$ cat src/rtl/mci_mcu_sram_ecc_wb.sv
// rtl/mci_mcu_sram_ecc_wb.sv - MCU SRAM single-bit ECC scrub write-back with error counters
module mci_mcu_sram_ecc_wb #(
  parameter int MCU_SRAM_ADDR_W = 18,
  parameter int WB_DEPTH        = 2,
  parameter int DW              = 39
) (
  input  logic                       clk,
  input  logic                       rst,
  input  logic                       wb_en,
  input  logic                       ctrl_cs,
  input  logic                       ctrl_we,
  input  logic [MCU_SRAM_ADDR_W-1:0] ctrl_addr,
  input  logic [DW-1:0]              ctrl_wdata,
  output logic [DW-1:0]              ctrl_rdata,
  input  logic [31:0]                rd_corr_data,
  input  logic                       single_ecc_error,
  input  logic                       double_ecc_error,
  output logic                       sram_cs,
  output logic                       sram_we,
  output logic [MCU_SRAM_ADDR_W-1:0] sram_addr,
  output logic [DW-1:0]              sram_wdata,
  input  logic [DW-1:0]              sram_rdata,
  output logic                       wb_pending,
  output logic                       wb_done,
  output logic [15:0]                sec_count,
  output logic [15:0]                ded_count,
  output logic [15:0]                wb_drop_count
);

  localparam int PW = (WB_DEPTH > 1) ? $clog2(WB_DEPTH) : 1;
  localparam int CW = $clog2(WB_DEPTH + 1);

  // Hamming SECDED check bits for a 32-bit word; bit 6 is overall parity.
  function automatic logic [6:0] rvecc_encode(input logic [31:0] d);
    logic [6:0] e;
    e[0] = d[0]^d[1]^d[3]^d[4]^d[6]^d[8]^d[10]^d[11]^d[13]^d[15]^d[17]^d[19]^d[21]^d[23]^d[25]^d[26]^d[28]^d[30];
    e[1] = d[0]^d[2]^d[3]^d[5]^d[6]^d[9]^d[10]^d[12]^d[13]^d[16]^d[17]^d[20]^d[21]^d[24]^d[25]^d[27]^d[28]^d[31];
    e[2] = d[1]^d[2]^d[3]^d[7]^d[8]^d[9]^d[10]^d[14]^d[15]^d[16]^d[17]^d[22]^d[23]^d[24]^d[25]^d[29]^d[30]^d[31];
    e[3] = d[4]^d[5]^d[6]^d[7]^d[8]^d[9]^d[10]^d[18]^d[19]^d[20]^d[21]^d[22]^d[23]^d[24]^d[25];
    e[4] = d[11]^d[12]^d[13]^d[14]^d[15]^d[16]^d[17]^d[18]^d[19]^d[20]^d[21]^d[22]^d[23]^d[24]^d[25];
    e[5] = d[26]^d[27]^d[28]^d[29]^d[30]^d[31];
    e[6] = (^d) ^ (^e[5:0]);
    return e;
  endfunction

  function automatic logic [PW-1:0] ptr_inc(input logic [PW-1:0] p);
    return (p == PW'(WB_DEPTH - 1)) ? '0 : p + 1'b1;
  endfunction

  logic [MCU_SRAM_ADDR_W-1:0] q_addr [WB_DEPTH];
  logic [31:0]                q_data [WB_DEPTH];
  logic [WB_DEPTH-1:0]        q_valid;
  logic [PW-1:0]              head_q, tail_q;
  logic [CW-1:0]              count_q;
  logic                       rd_pend_q;
  logic [MCU_SRAM_ADDR_W-1:0] rd_addr_q;
  logic [15:0]                sec_q, ded_q, drop_q;

  logic ctrl_wr, not_empty, full, head_valid, pop, issue;
  logic dup, want_push, push, drop, sec_hit, ded_hit;

  assign ctrl_wr    = ctrl_cs & ctrl_we;
  assign not_empty  = (count_q != '0);
  assign full       = (count_q == CW'(WB_DEPTH));
  assign head_valid = q_valid[head_q];
  // Stale (invalidated) heads are discarded even while the controller is busy.
  assign pop        = not_empty & (~head_valid | ~ctrl_cs);
  // No write-back may leave in the reset cycle.
  assign issue      = not_empty & head_valid & ~ctrl_cs & ~rst;

  assign sec_hit    = rd_pend_q & single_ecc_error & ~double_ecc_error;
  assign ded_hit    = rd_pend_q & double_ecc_error;
  assign want_push  = sec_hit & wb_en & ~dup & ~(ctrl_wr & (ctrl_addr == rd_addr_q));
  assign push       = want_push & (~full | pop);
  assign drop       = want_push & full & ~pop;

  assign ctrl_rdata    = sram_rdata;
  assign wb_pending    = |q_valid;
  assign wb_done       = issue;
  assign sec_count     = sec_q;
  assign ded_count     = ded_q;
  assign wb_drop_count = drop_q;

  // Dedup: the faulting address already sits in a live queue entry.
  always_comb begin
    dup = 1'b0;
    for (int i = 0; i < WB_DEPTH; i++) begin
      if (q_valid[i] && (q_addr[i] == rd_addr_q)) dup = 1'b1;
    end
  end

  // SRAM port mux: functional traffic first, then the queue head, else idle.
  always_comb begin
    sram_cs    = 1'b0;
    sram_we    = 1'b0;
    sram_addr  = '0;
    sram_wdata = '0;
    if (ctrl_cs) begin
      sram_cs    = 1'b1;
      sram_we    = ctrl_we;
      sram_addr  = ctrl_addr;
      sram_wdata = ctrl_wdata;
    end else if (issue) begin
      sram_cs    = 1'b1;
      sram_we    = 1'b1;
      sram_addr  = q_addr[head_q];
      sram_wdata = {rvecc_encode(q_data[head_q]), q_data[head_q]};
    end
  end

  // Read tracking and write-back queue; push is applied after pop/invalidate so it wins on a shared slot.
  always_ff @(posedge clk) begin
    if (rst) begin
      rd_pend_q <= 1'b0;
      rd_addr_q <= '0;
      head_q    <= '0;
      tail_q    <= '0;
      count_q   <= '0;
      q_valid   <= '0;
    end else begin
      rd_pend_q <= ctrl_cs & ~ctrl_we;
      if (ctrl_cs && !ctrl_we) rd_addr_q <= ctrl_addr;
      for (int i = 0; i < WB_DEPTH; i++) begin
        if (ctrl_wr && (q_addr[i] == ctrl_addr)) q_valid[i] <= 1'b0;
      end
      if (pop) begin
        q_valid[head_q] <= 1'b0;
        head_q          <= ptr_inc(head_q);
      end
      if (push) begin
        q_valid[tail_q] <= 1'b1;
        q_addr[tail_q]  <= rd_addr_q;
        q_data[tail_q]  <= rd_corr_data;
        tail_q          <= ptr_inc(tail_q);
      end
      if (push && !pop)      count_q <= count_q + 1'b1;
      else if (pop && !push) count_q <= count_q - 1'b1;
    end
  end

  // Saturating status counters, cleared only by reset.
  always_ff @(posedge clk) begin
    if (rst) begin
      sec_q  <= '0;
      ded_q  <= '0;
      drop_q <= '0;
    end else begin
      if (sec_hit && (sec_q != 16'hFFFF))  sec_q  <= sec_q + 16'd1;
      if (ded_hit && (ded_q != 16'hFFFF))  ded_q  <= ded_q + 16'd1;
      if (drop && (drop_q != 16'hFFFF))    drop_q <= drop_q + 16'd1;
    end
  end

endmodule

$ cat config.mk
export PLATFORM = ihp-sg13g2
export DESIGN_NAME = mci_mcu_sram_ecc_wb
export DESIGN_NICKNAME = d
export VERILOG_FILES = /design/src/rtl/mci_mcu_sram_ecc_wb.sv
export SDC_FILE = /design/constraint.sdc
export NUM_CORES = 1
export LEC_CHECK = 0
export BUFFER_PORTS_ARGS = -buffer_cell sg13g2_buf_2
export CAP_MARGIN = 40
export CORE_ASPECT_RATIO = 0.75
export CORE_MARGIN = 30
export CORE_UTILIZATION = 50
export DETAILED_ROUTE_END_ITERATION = 12
export PLACE_DENSITY = 0.84
export SLEW_MARGIN = 20
export SYNTH_ARGS = -nofsm -noshare
export SYNTH_HDL_FRONTEND = slang
export SYNTH_SLANG_ARGS = --single-unit
$ cat constraint.sdc
create_clock -name clk -period 1.6 [get_ports clk]
set_input_delay 0.32 -clock clk [delete_from_list [all_inputs] [get_ports clk]]
set_output_delay 0.32 -clock clk [all_outputs]
set_load 0.02 [all_outputs]
Yosys cells after proc, flatten, opt, wreduce, memory -nomap -nowiden
Memory sizes are Yosys's and may differ from the RTL's. A register that Yosys moved wholly into a read port is not among the register bits.
Index checks and enable logic that the tools add are counted.
{"block": "op_classes", "magnitude_cmp": 4, "bitwise_logic": 115, "n_eq_ne": 9, "n_reduce_logical": 20, "muxes": 33, "add_sub_neg": 7}
{"cell": "$eq 18x18->1", "count": 5}
{"cell": "$xor 1x1->1", "count": 85}
{"cell": "$mux 39", "count": 2}
{"cell": "$add 16x1->16 const B", "count": 3}
{"cell": "$ne 16x16->1 const B", "count": 3}
{"cell": "$mux 18", "count": 2}
{"cell": "$reduce_xor 32->1", "count": 1}
{"cell": "$mux 1", "count": 22}
{"cell": "$and 1x1->1", "count": 16}
{"cell": "$logic_and 1x1->1", "count": 12}
{"cell": "$mux 2", "count": 5}
{"cell": "$not 1->1", "count": 9}
{"cell": "$reduce_xor 6->1", "count": 1}
{"cell": "$lt 1x2->1 const B", "count": 2}
{"cell": "$reduce_bool 2->1", "count": 2}
{"cell": "$logic_not 1->1", "count": 3}
{"cell": "$add 1x1->1 const B", "count": 2}
{"cell": "$add 2x1->2 const B", "count": 1}
{"cell": "$and 2x2->2", "count": 1}
{"cell": "$demux 1 s1", "count": 2}
{"cell": "$eq 2x2->1 const B", "count": 1}
{"cell": "$ge 1x1->1 const B", "count": 2}
{"cell": "$not 2->2", "count": 1}
{"cell": "$or 1x1->1", "count": 2}
{"cell": "other kinds (3)", "count": 3}
{"block": "word_totals", "in_bits": 135, "wordCells": 199, "out_inout_bits": 148, "memories": 2, "ram_bits": 100, "register_bits": 73}
{"name": "q_data", "words": 2, "word_bits": 32, "read_ports": 1, "rd_ports_with_merged_regs": 1, "write_ports": 1, "line_no": "51", "text": "logic [31:0] q_data [WB_DEPTH];"}
{"name": "q_addr", "words": 2, "word_bits": 18, "read_ports": 3, "rd_ports_with_merged_regs": 1, "write_ports": 1, "line_no": "50", "text": "logic [MCU_SRAM_ADDR_W-1:0] q_addr [WB_DEPTH];"}

Logic depth before layout (Yosys ltp)
Gate-level depths: netlist (run 1).
{"block": "depth", "word_depth": 21, "depth_mapped": 13, "depth_no_buf": 9}

Worst setup path before layout (run 1)
Ideal clock, no wire load.
{"block": "synth_timing", "kind": "reg2out", "startpoint": "reg with a tool-made name", "endpoint": "out sram_wdata[38]", "path_buffers": 3, "path_slack_ns": -0.166, "stages_incl_launch_ff": 11, "arrival_ns": 1.446, "required_ns": 1.280, "cell_sequence": "dfrbpq_1 > buf_8 > buf_4 > buf_2 > mux2_1 > xnor2_1 > xnor2_1 > xnor2_1 > xnor2_1 > xnor2_1 > o21ai_1"}
{"item": "end: declaration", "line_no": "21", "text": "output logic [DW-1:0] sram_wdata,"}

==> results of run 1 <==
-- critical path, cell delays in order, from the launching register on --
cell      delay, ps
dfrbpq_2        210
buf_8           100
mux2_1          180
xnor2_1         130
xnor2_1         120
xnor2_1         110
xnor2_1         120
xnor2_1         130
xnor2_1         120
xnor2_1         110
o21ai_1         100
buf_2           130
-- power breakdown --
part / total (W) / internal [W] / switching, W
clock: 0.00448 / 0.00299 / 0.00148
sequential: 0.00618 / 0.00610 / 0.0000887
combinational: 0.00208 / 0.00104 / 0.00104
total: 0.0127 / 0.0101 / 0.00261
-- cell families after synthesis --
kind of cell / count (synthesis) / synth area share [%]
compound gates: 98 / 5.20
xor+xnor: 222 / 16.4
buf+inv: 211 / 10.4
flops: 174 / 43.4
mux: 167 / 15.4
other cells: 1 / 0.0369
simple gates: 197 / 9.14
-- path summary, 6_finish.rpt --
path / end / slack, ps
worst max-delay path: sram_wdata[38] / -640
worst min-delay path: q_data[0][6]$_DFFE_PP_ / 150
worst max register to register: wb_drop_count[12]$_SDFFE_PP0P_ / -200
worst min register to register: q_data[1][4]$_DFFE_PP_ / 320
-- metal layers --
metal   GRT usage, %  part of all wire (%)  vias up
Metal1             -                     -     4677
Metal2          22.0                    53     4034
Metal3          14.6                    44      231
Metal4         0.285                   2.8        2
Metal5             0                 0.050        -
-- stage by stage --
stage	power (W)	util (%)
floorplan	0.00761	-
global placement	0.00813	60.5
detailed placement	0.00817	60.5
CTS	0.0127	66.6
global route	0.0131	67.5
finish	0.0127	67.5
-- layout make-up --
class	count	area, um^2
multi-input cells	684	9120
inverters	83	452
repair buffers	484	5260
fillers	1782	12600
flip-flops and latches	174	8560
clock buffers	49	1500
clock inverters	14	76.2
tie cells	174	1260
-- cell usage after synthesis, drive strengths merged --
| library cell | count |
|---|---|
| inv | 83 |
| nor3 | 10 |
| or4 | 1 |
| or2 | 3 |
| xnor2 | 126 |
| dfrbpq | 174 |
| nor2b | 1 |
| buf | 128 |
| nand3 | 19 |
| tiehi | 1 |
| nand2b | 4 |
| and3 | 5 |
| o21ai | 9 |
| nand3b | 2 |
| nor4 | 13 |
| mux2 | 167 |
| a22oi | 73 |
| xor2 | 96 |
| a21oi | 15 |
| nand2 | 34 |
| a21o | 1 |
| nand4 | 26 |
| nor2 | 67 |
| and2 | 6 |
| and4 | 6 |
-- timing repair --
item / 4_1_cts / 5_1_grt
resized for setup: 67 / 43
setup buffers: 22 / 15
pin swaps: 25 / 48
endpoints found under the setup margin: 182 / 196
-- state kept, by name (all words and copies together), names as in the netlist, named ones only --
signal / flops
sec_count: 16
tail_q: 1
count_q: 2
head_q: 1
rd_pend_q: 1
q_data: 64
wb_drop_count: 16
q_addr: 36
q_valid: 2
rd_addr_q: 18
ded_count: 16
==> flow_metrics.tcl, run 1 <==
set metrics [dict create \
    areaGrowthSynthToFinish_pct 33.5 \
    power.leakage_nw 1000 \
    post-dp-hpwl_um 37700 \
    r2r_cells 12 \
    place_inst 1572 \
    antenna_found_initial 0 \
    setup_slack_ps -642 \
    timing.setup.tns_ps -32980 \
    fmax_mhz 446 \
    grt_max_degree 17 \
    nWellTaps 0 \
    route.metal3.wl_um 20800 \
    holdWs_ps 148 \
    rows 45 \
    grt_use_total_pct 9.03 \
    max_slew.worst_pin.slew_ps 248 \
    netlist.area_leader.share_pct 43.4 \
    final_layout_size_suffix_gt1_share_pct 22.9 \
    cp_max_fo 7 \
    syn_inst 1070 \
    htree_levels 5 \
    stdcell_area_um2 26200 \
    ir_drop_v 0.0108 \
    hold_path_depth 2 \
    routed_wl_um 47600 \
    cts_root_buffer "buf_8" \
    drc 0 \
    num_antenna_cells 0 \
    hold_path_class "in2reg" \
    maxSlewViolCount 0 \
    place.gp.congestion 0.568 \
    grt_remaining_overflow 0 \
    yosys.area.top_type "dfrbpq_1" \
    cp-start-kind "register" \
    detail_route.wl_per_cell_um 28.6 \
    critPathRequiredTime_ps 1280 \
    nets 1785 \
    period_share_pct 140 \
    cts_sinks 174 \
    cap_violations 0 \
    insertion_delay_ps 370 \
    yosys.cell_types.count 37 \
    worstHoldStart "rd_corr_data[6]" \
    ios 283 \
    fin_skew_ps 7.56 \
    path_class "reg2out" \
    ctsHoldBuffers 0 \
    drt-pass1-iter-count 4 \
    setup-violations-final 179 \
    ctsLongestPathBuffers 3 \
    syn_area_um2 19600 \
    floorplan.initialDensity_pct 50.6 \
    grt_pass1_wl_um 70500 \
    crit_path_end_kind "output pin" \
    core_area_um2 38900 \
    drt_iter0_drc 504 \
    power_density_nw_per_um2 486 \
    dieArea_um2 66900 \
    reg2reg_from "rd_addr_q[11]$_SDFFE_PP0P_" \
    violations "max-fanout violations, negative setup slack" \
    drv_fanout 1 \
    rsz0062_at_grt "true" \
    pre_cts_ws_ps -393 \
    synth_area_leaders "dfrbpq_1 43%, mux2_1 15%, xnor2_1 9.3%, xor2_1 7.1%, a22oi_1 4.0%" \
    antenna_left 0 \
    synth.avg_cell_area_um2 18.4 \
    stdcell_count 1662 \
    cts_buffers 49 \
    ys_ff_latch 174 \
    wl_metal2_um 25400 \
    place_area_um2 23500 \
    wl_metal4_um 1320 \
    grt_pass1_vias 9584 \
    routed_via_density 5.38 \
    ys_warn_count 1 \
    crit_arrival_ps 1920 \
    post-route-min-period_ps 2240 \
    cts_tree "built" \
    status "complete, but fails checks" \
    die_width_um 289 \
    num_vias 8944 \
    slew_headroom_pct 90.1 \
    final_cell_mix "230 x buf_2, 199 x buf_1, 174 x tiehi" \
    port_buffers 204 \
    clkSlewWorstSetupHoldPaths_ps 30 \
    final_hold_viol_count 0 \
    die_h_um 232 \
    final_common_cell "buf_2" \
    ys_seq_area_share_pct 43.4 \
]
Note: power is estimated with default switching activity, not from simulation.
==> run 2, diff against run 1 <==
--- a/config.mk
+++ b/config.mk
@@ -5,13 +5,14 @@
 export SDC_FILE = /design/constraint.sdc
 export NUM_CORES = 1
 export LEC_CHECK = 0
+export ABC_AREA = 1
 export BUFFER_PORTS_ARGS = -buffer_cell sg13g2_buf_2
 export CAP_MARGIN = 40
-export CORE_ASPECT_RATIO = 0.75
+export CORE_ASPECT_RATIO = 1.2
 export CORE_MARGIN = 30
-export CORE_UTILIZATION = 50
+export CORE_UTILIZATION = 51
 export DETAILED_ROUTE_END_ITERATION = 12
-export PLACE_DENSITY = 0.84
+export PLACE_DENSITY = 0.86
 export SLEW_MARGIN = 20
 export SYNTH_ARGS = -nofsm -noshare
 export SYNTH_HDL_FRONTEND = slang
==> run 2 against run 1 <==
The run still ends with max-fanout violations, negative setup slack unresolved; combinational power grew to 3.2 times the previous value; final area is 20% higher; setup slack worse by 560 ps; synthesized area is 2.7% higher; clock-buffer cell count stayed put; critical path depth is 4 higher; total power is 39% higher; hold slack worse by 39 ps; critical endpoint unchanged.
==> flow_metrics.tcl, run 2 <==
set metrics [dict create \
    seq_power_share_pct 35.7 \
    largest_reg_flops 64 \
    netlist.area_leader.share_pct 42.2 \
    cp-start-kind "register" \
    rsz0062_at_grt "true" \
    grt_max_degree 17 \
    drv_fanout 1 \
    ctsHoldBuffers 0 \
    crit_arrival_ps 2480 \
    drc 0 \
    ir_drop_v 0.00976 \
    port_buffers 204 \
    final_layout_size_suffix_gt1_share_pct 31.2 \
    grt_pass1_wl_um 97100 \
    dieArea_um2 67200 \
    slew_headroom_pct 90.0 \
    syn_area_um2 20200 \
    ys.flop_type "dfrbpq_1" \
    stdcell_count 2332 \
    path_class "reg2out" \
    rows 57 \
    ys_seq_area_share_pct 42.2 \
    cts_sinks 174 \
    num_antenna_cells 0 \
    regMostFlops "q_data" \
    status "complete, but fails checks" \
    grt_use_total_pct 12.8 \
    nWellTaps 0 \
    p_sw_share_pct 32.8 \
    holdWs_ps 109 \
    crit_path_end_kind "output pin" \
    fmax_mhz 357 \
    ctsLongestPathBuffers 3 \
    hold_path_depth 3 \
    max_slew.worst_pin.slew_ps 252 \
    violations "max-fanout violations, negative setup slack" \
    cts_tree "built" \
    detail_route.wl_per_cell_um 34.0 \
    synth_commonest_cells "370 x nand2_1, 192 x o21ai_1, 174 x dfrbpq_1" \
    fillerInstances 1304 \
    route.metal3.wl_um 26400 \
    top_layer "Metal5" \
    die_width_um 242 \
    fin_skew_ps 24.7 \
    place.gp.congestion 0.567 \
    power.leakage_nw 814 \
    pwr-share-clk_pct 26.4 \
    cap_violations 0 \
    stdcell_area_um2 31600 \
    final_hold_viol_count 0 \
    critPathRequiredTime_ps 1280 \
    antenna_found_initial 0 \
    fin_util_pct 81.0 \
    r2r_cells 17 \
    grt_pass1_vias 12900 \
    htree_levels 5 \
    clkSlewWorstSetupHoldPaths_ps 30 \
    setup-violations-final 181 \
    power_density_nw_per_um2 559 \
    routed_wl_um 79200 \
    wl_metal4_um 16900 \
    synth_area_leaders "dfrbpq_1 42%, nand2_1 13%, o21ai_1 8.6%, xnor2_1 4.8%, inv_1 4.6%" \
    yosysMostFrequentCell "nand2_1" \
    cts_root_buffer "buf_8" \
    period_share_pct 175 \
    drt_iter0_drc 1810 \
    place_inst 2154 \
    floorplan.initialDensity_pct 51.8 \
    cts_buffers 49 \
    synth.avg_cell_area_um2 13.3 \
    setup_slack_ps -1200 \
    drt-pass1-iter-count 5 \
    post-dp-hpwl_um 45600 \
    ys_warn_count 1 \
    antenna_left 0 \
    yosys.area.top_type "dfrbpq_1" \
    ys_ff_latch 174 \
    place_area_um2 25600 \
    yosys.cell_types.count 30 \
    die_h_um 278 \
    final_common_cell "buf_1" \
    nets 2455 \
    areaGrowthSynthToFinish_pct 56.4 \
    cp_max_fo 7 \
    post-route-min-period_ps 2800 \
    maxSlewViolCount 0 \
    report.power.total_w 0.0177 \
    hold_path_class "in2reg" \
    num_vias 15200 \
    insertion_delay_ps 400 \
    power.switching_w 0.00579 \
    ios 283 \
    wl_metal2_um 35800 \
    combPwrFrac_pct 37.9 \
    core_area_um2 39000 \
    routed_via_density 6.53 \
    syn_inst 1514 \
    p_int_w 0.0119 \
    final_cell_mix "316 x buf_1, 265 x buf_2, 202 x nand2_1" \
    top_regs "q_data x64, q_addr x36, rd_addr_q x18" \
    grt_remaining_overflow 0 \
]
[run 2: cell count changes after synthesis, sizes merged, moves of 29 or more]
cell,before,now
nand2,34,381
o21ai,9,192
mux2,167,28
inv,83,174
xor2,96,21
xnor2,126,67
a22oi,73,23
nand3,19,59
nor2,67,102
nor3,10,40
a21oi,15,44
[run 2: cell type report]
type	instances	area, um^2	share of cell area [%]
multi-input combinational	1048	10600	33.4
clock buffer	49	1500	4.76
inverter	174	1020	3.23
clock inverter	14	76.2	0.241
sequential	174	8560	27.1
timing repair buffer	699	8590	27.2
tie	174	1260	4.00
[run 2: cells by family after synthesis]
group | count (synthesis) | share of synthesized area (%)
flip-flops | 174 | 42.2
AO/OA/AOI/OAI | 270 | 12.6
XOR/XNOR | 88 | 6.33
buffers and inverters | 291 | 10.2
multiplexers | 28 | 2.52
other | 1 | 0.0360
AND/OR/NAND/NOR | 662 | 26.0
[run 2: per-stage QoR]
stage               setup TNS (ps)  setup slack [ps]
CTS                         -30120              -932
detailed placement          -54280              -604
global placement            -35150              -460
finish                      -48600             -1200
global route                -62620             -1370
floorplan                     -654              -263
[run 2: power groups by stage]
stage / Combinational [W] / Clock (W) / Sequential (W)
final: 0.00668 / 0.00467 / 0.00630
after global placement: 0.00457 / 0 / 0.00631
after global routing: 0.00703 / 0.00483 / 0.00631
after CTS: 0.00514 / 0.00451 / 0.00628
after detailed placement: 0.00476 / 0 / 0.00632
after floorplan: 0.00340 / 0 / 0.00628
[run 2: repair_timing]
item / CTS / global route
resized for setup: 266 / 252
setup buffers: 78 / 81
cloned: 0 / 0
setup endpoints to repair: 186 / 199
pin swaps: 65 / 157
hold endpoints to repair: 0 / 0
[run 2: metal layers]
metal / vias up / GRT usage (%)
Metal1: 6470 / -
Metal2: 6944 / 34.5
Metal3: 1782 / 15.7
Metal4: 42 / 3.50
Metal5: - / 0
[run 2: worst paths after layout]
kind / startpoint / end / slack [ps]
max reg2reg: rd_addr_q[14]$_SDFFE_PP0P_ / q_data[0][31]$_DFFE_PP_ / -390
min: rd_corr_data[22] / q_data[0][22]$_DFFE_PP_ / 110
max: register / sram_wdata[38] / -1200
min reg2reg: count_q[1]$_SDFFE_PP0P_ / count_q[1]$_SDFFE_PP0P_ / 320
[run 2: worst max-delay path: stages, from the launching register on]
cell,delay (ps)
dfrbpq_2,240
buf_8,100
buf_16,80
buf_16,80
o21ai_1,160
xnor2_1,230
xnor2_1,250
xnor2_1,240
nand2_1,150
nand2_2,80
xnor2_1,110
nand2_2,80
nand3_1,50
nand3_1,120
nand2_2,60
buf_8,80
==> run 3, diff against run 2 <==
--- a/config.mk
+++ b/config.mk
@@ -11,8 +11,10 @@
 export CORE_ASPECT_RATIO = 1.2
 export CORE_MARGIN = 30
 export CORE_UTILIZATION = 51
+export CTS_BUF_LIST = sg13g2_buf_2
 export DETAILED_ROUTE_END_ITERATION = 12
 export PLACE_DENSITY = 0.86
+export SKIP_CTS_REPAIR_TIMING = 1
 export SLEW_MARGIN = 20
 export SYNTH_ARGS = -nofsm -noshare
 export SYNTH_HDL_FRONTEND = slang
==> run 3 against run 2 <==
The run still ends with max-fanout violations, negative setup slack unresolved; clock-buffer cell count did not move; global-route usage fell by 2.4 points; sequential power fell by 1%.
==> flow_metrics.tcl, run 3 (same netlist as run 2, synthesis figures left out) <==
set metrics [dict create \
    wl_metal4_um 10900 \
    num_vias 14100 \
    crit_chain "buf_8, buf_8, nand2_1, nand2_2, buf_1, xnor2_1, nand2_1, nand2_1, nand2_1, nand3_1, nand3_1, buf_1, nand3_1, nand2_1, nand2_2, nand3_1, nand3_1, nand2_2, buf_8" \
    power.leakage_nw 855 \
    port_buffers 204 \
    critPathRequiredTime_ps 1280 \
    r2r-end "q_data[0][23]$_DFFE_PP_" \
    antenna_left 0 \
    status "complete, but fails checks" \
    reg2reg_from "rd_addr_q[1]$_SDFFE_PP0P_" \
    nets 2445 \
    final_layout_size_suffix_gt1_share_pct 25.1 \
    grt_pass1_vias 11500 \
    fmax_mhz 356 \
    place_inst 2154 \
    final_cell_mix "331 x buf_1, 284 x buf_2, 260 x nand2_1" \
    wl_metal2_um 32600 \
    grt_use_total_pct 10.4 \
    setup_slack_ps -1210 \
    die_width_um 242 \
    nWellTaps 0 \
    top_regs "q_data x64, q_addr x36, rd_addr_q x18" \
    grt_remaining_overflow 0 \
    slowest_delay_ps 260 \
    fillerInstances 1554 \
    worstHoldStart "rd_corr_data[30]" \
    routed_via_density 6.06 \
    routed_wl_um 66900 \
    top_layer "Metal5" \
    hold_end "q_data[0][30]$_DFFE_PP_" \
    drt_iter0_drc 1529 \
    drv_fanout 1 \
    core_area_um2 39000 \
    route.metal3.wl_um 23300 \
    crit_path_end_kind "output pin" \
    place.gp.congestion 0.567 \
    grt_pass1_wl_um 80200 \
    insertion_delay_ps 480 \
    max_slew.worst_pin.slew_ps 273 \
    hold_path_depth 3 \
    cp_max_fo 8 \
    path_class "reg2out" \
    ios 283 \
    die_h_um 278 \
    post-dp-hpwl_um 45600 \
    cp-start-kind "register" \
    cap_violations 0 \
    maxSlewViolCount 0 \
    r2r_cells 15 \
    ff2ff_setup_slack_ps -350 \
    cts_root_buffer "buf_2" \
    timing.setup.tns_ps -50010 \
    period_share_pct 175 \
    regMostFlops "q_data" \
    ir_drop_v 0.0144 \
    cp_slowest_cell "dfrbpq_2" \
    cts_sinks 174 \
    htree_levels 5 \
    dieArea_um2 67200 \
    detail_route.wl_per_cell_um 28.8 \
    num_antenna_cells 0 \
    drt-pass1-iter-count 5 \
    antenna_found_initial 0 \
    crit_arrival_ps 2490 \
    power_density_nw_per_um2 462 \
    cts_tree "built" \
    rsz0062_at_grt "true" \
    floorplan.initialDensity_pct 51.8 \
    cts_buffers 49 \
    fin_skew_ps 32.9 \
    setup-violations-final 181 \
    violations "max-fanout violations, negative setup slack" \
    holdWs_ps 92.9 \
    areaGrowthSynthToFinish_pct 46.5 \
    clkSlewWorstSetupHoldPaths_ps 80 \
    ctsLongestPathBuffers 3 \
    fin_util_pct 75.8 \
    final_hold_viol_count 0 \
    report.power.total_w 0.0137 \
    post-route-min-period_ps 2810 \
    rows 57 \
    slew_headroom_pct 89.1 \
    hold_path_class "in2reg" \
    drc 0 \
    grt_max_degree 17 \
    stdcell_count 2322 \
    largest_reg_flops 64 \
    final_common_cell "buf_1" \
]
## run 3: cell count changes in the layout (fill, tap and decap cells not counted), moves of 12 or more
cell / delta
buf_1: +15
nand2_2: -58
inv_1: +12
buf_8: -40
buf_2: +19
dlygate4sd3_1: +31
nand2_1: +58
buf_16: -33
## run 3: critical path, delay by kind of cell (launching register included)
kind | cells | cell delay, ps
DFF | 1 | 260
xor gates and xnor gates | 1 | 130
and+or+nand+nor | 13 | 1140
buffers and inverters | 5 | 470
## run 3: per-stage QoR
| step | area (um^2) | worst slack (ps) |
|---|---|---|
| 2_1_floorplan | 21600 | -263 |
| 3_3_place_gp | 25600 | -460 |
| 3_5_place_dp | 25600 | -604 |
| 4_1_cts | 26100 | -1130 |
| 5_1_grt | 29600 | -1450 |
| 6_report | 29600 | -1210 |
## run 3: how the worst max path moves through the flow
| stage | end | slack, ps | cells after the start |
|---|---|---|---|
| floorplan | sram_wdata[38] | -260 | 16 |
| global placement | sram_wdata[38] | -460 | 15 |
| detailed placement | sram_wdata[38] | -600 | 22 |
| CTS | sram_wdata[38] | -1130 | 22 |
| global route | sram_wdata[38] | -1450 | 15 |
| finish | sram_wdata[38] | -1210 | 19 |
## run 3: metal layers
metal | vias to the layer above | GRT usage (%)
Metal5 | - | 0
Metal4 | 32 | 1.83
Metal3 | 1268 | 14.0
Metal2 | 6375 | 27.5
Metal1 | 6405 | -
## run 3: cell type report
class / instances / area (um^2) / share of cell area (%)
Clock buffer: 49 / 445 / 1.50
Clock inverter: 14 / 76.2 / 0.258
Inverter: 174 / 983 / 3.33
Multi-Input combinational cell: 1048 / 10300 / 34.8
Sequential cell: 174 / 8550 / 28.9
Tie cell: 174 / 1260 / 4.27
Timing Repair Buffer: 689 / 7970 / 26.9
## run 3: power breakdown
group          internal (W)  total [W]  switching (W)
combinational       0.00235    0.00564        0.00329
clock              0.000636    0.00179        0.00115
sequential          0.00609    0.00623       0.000133
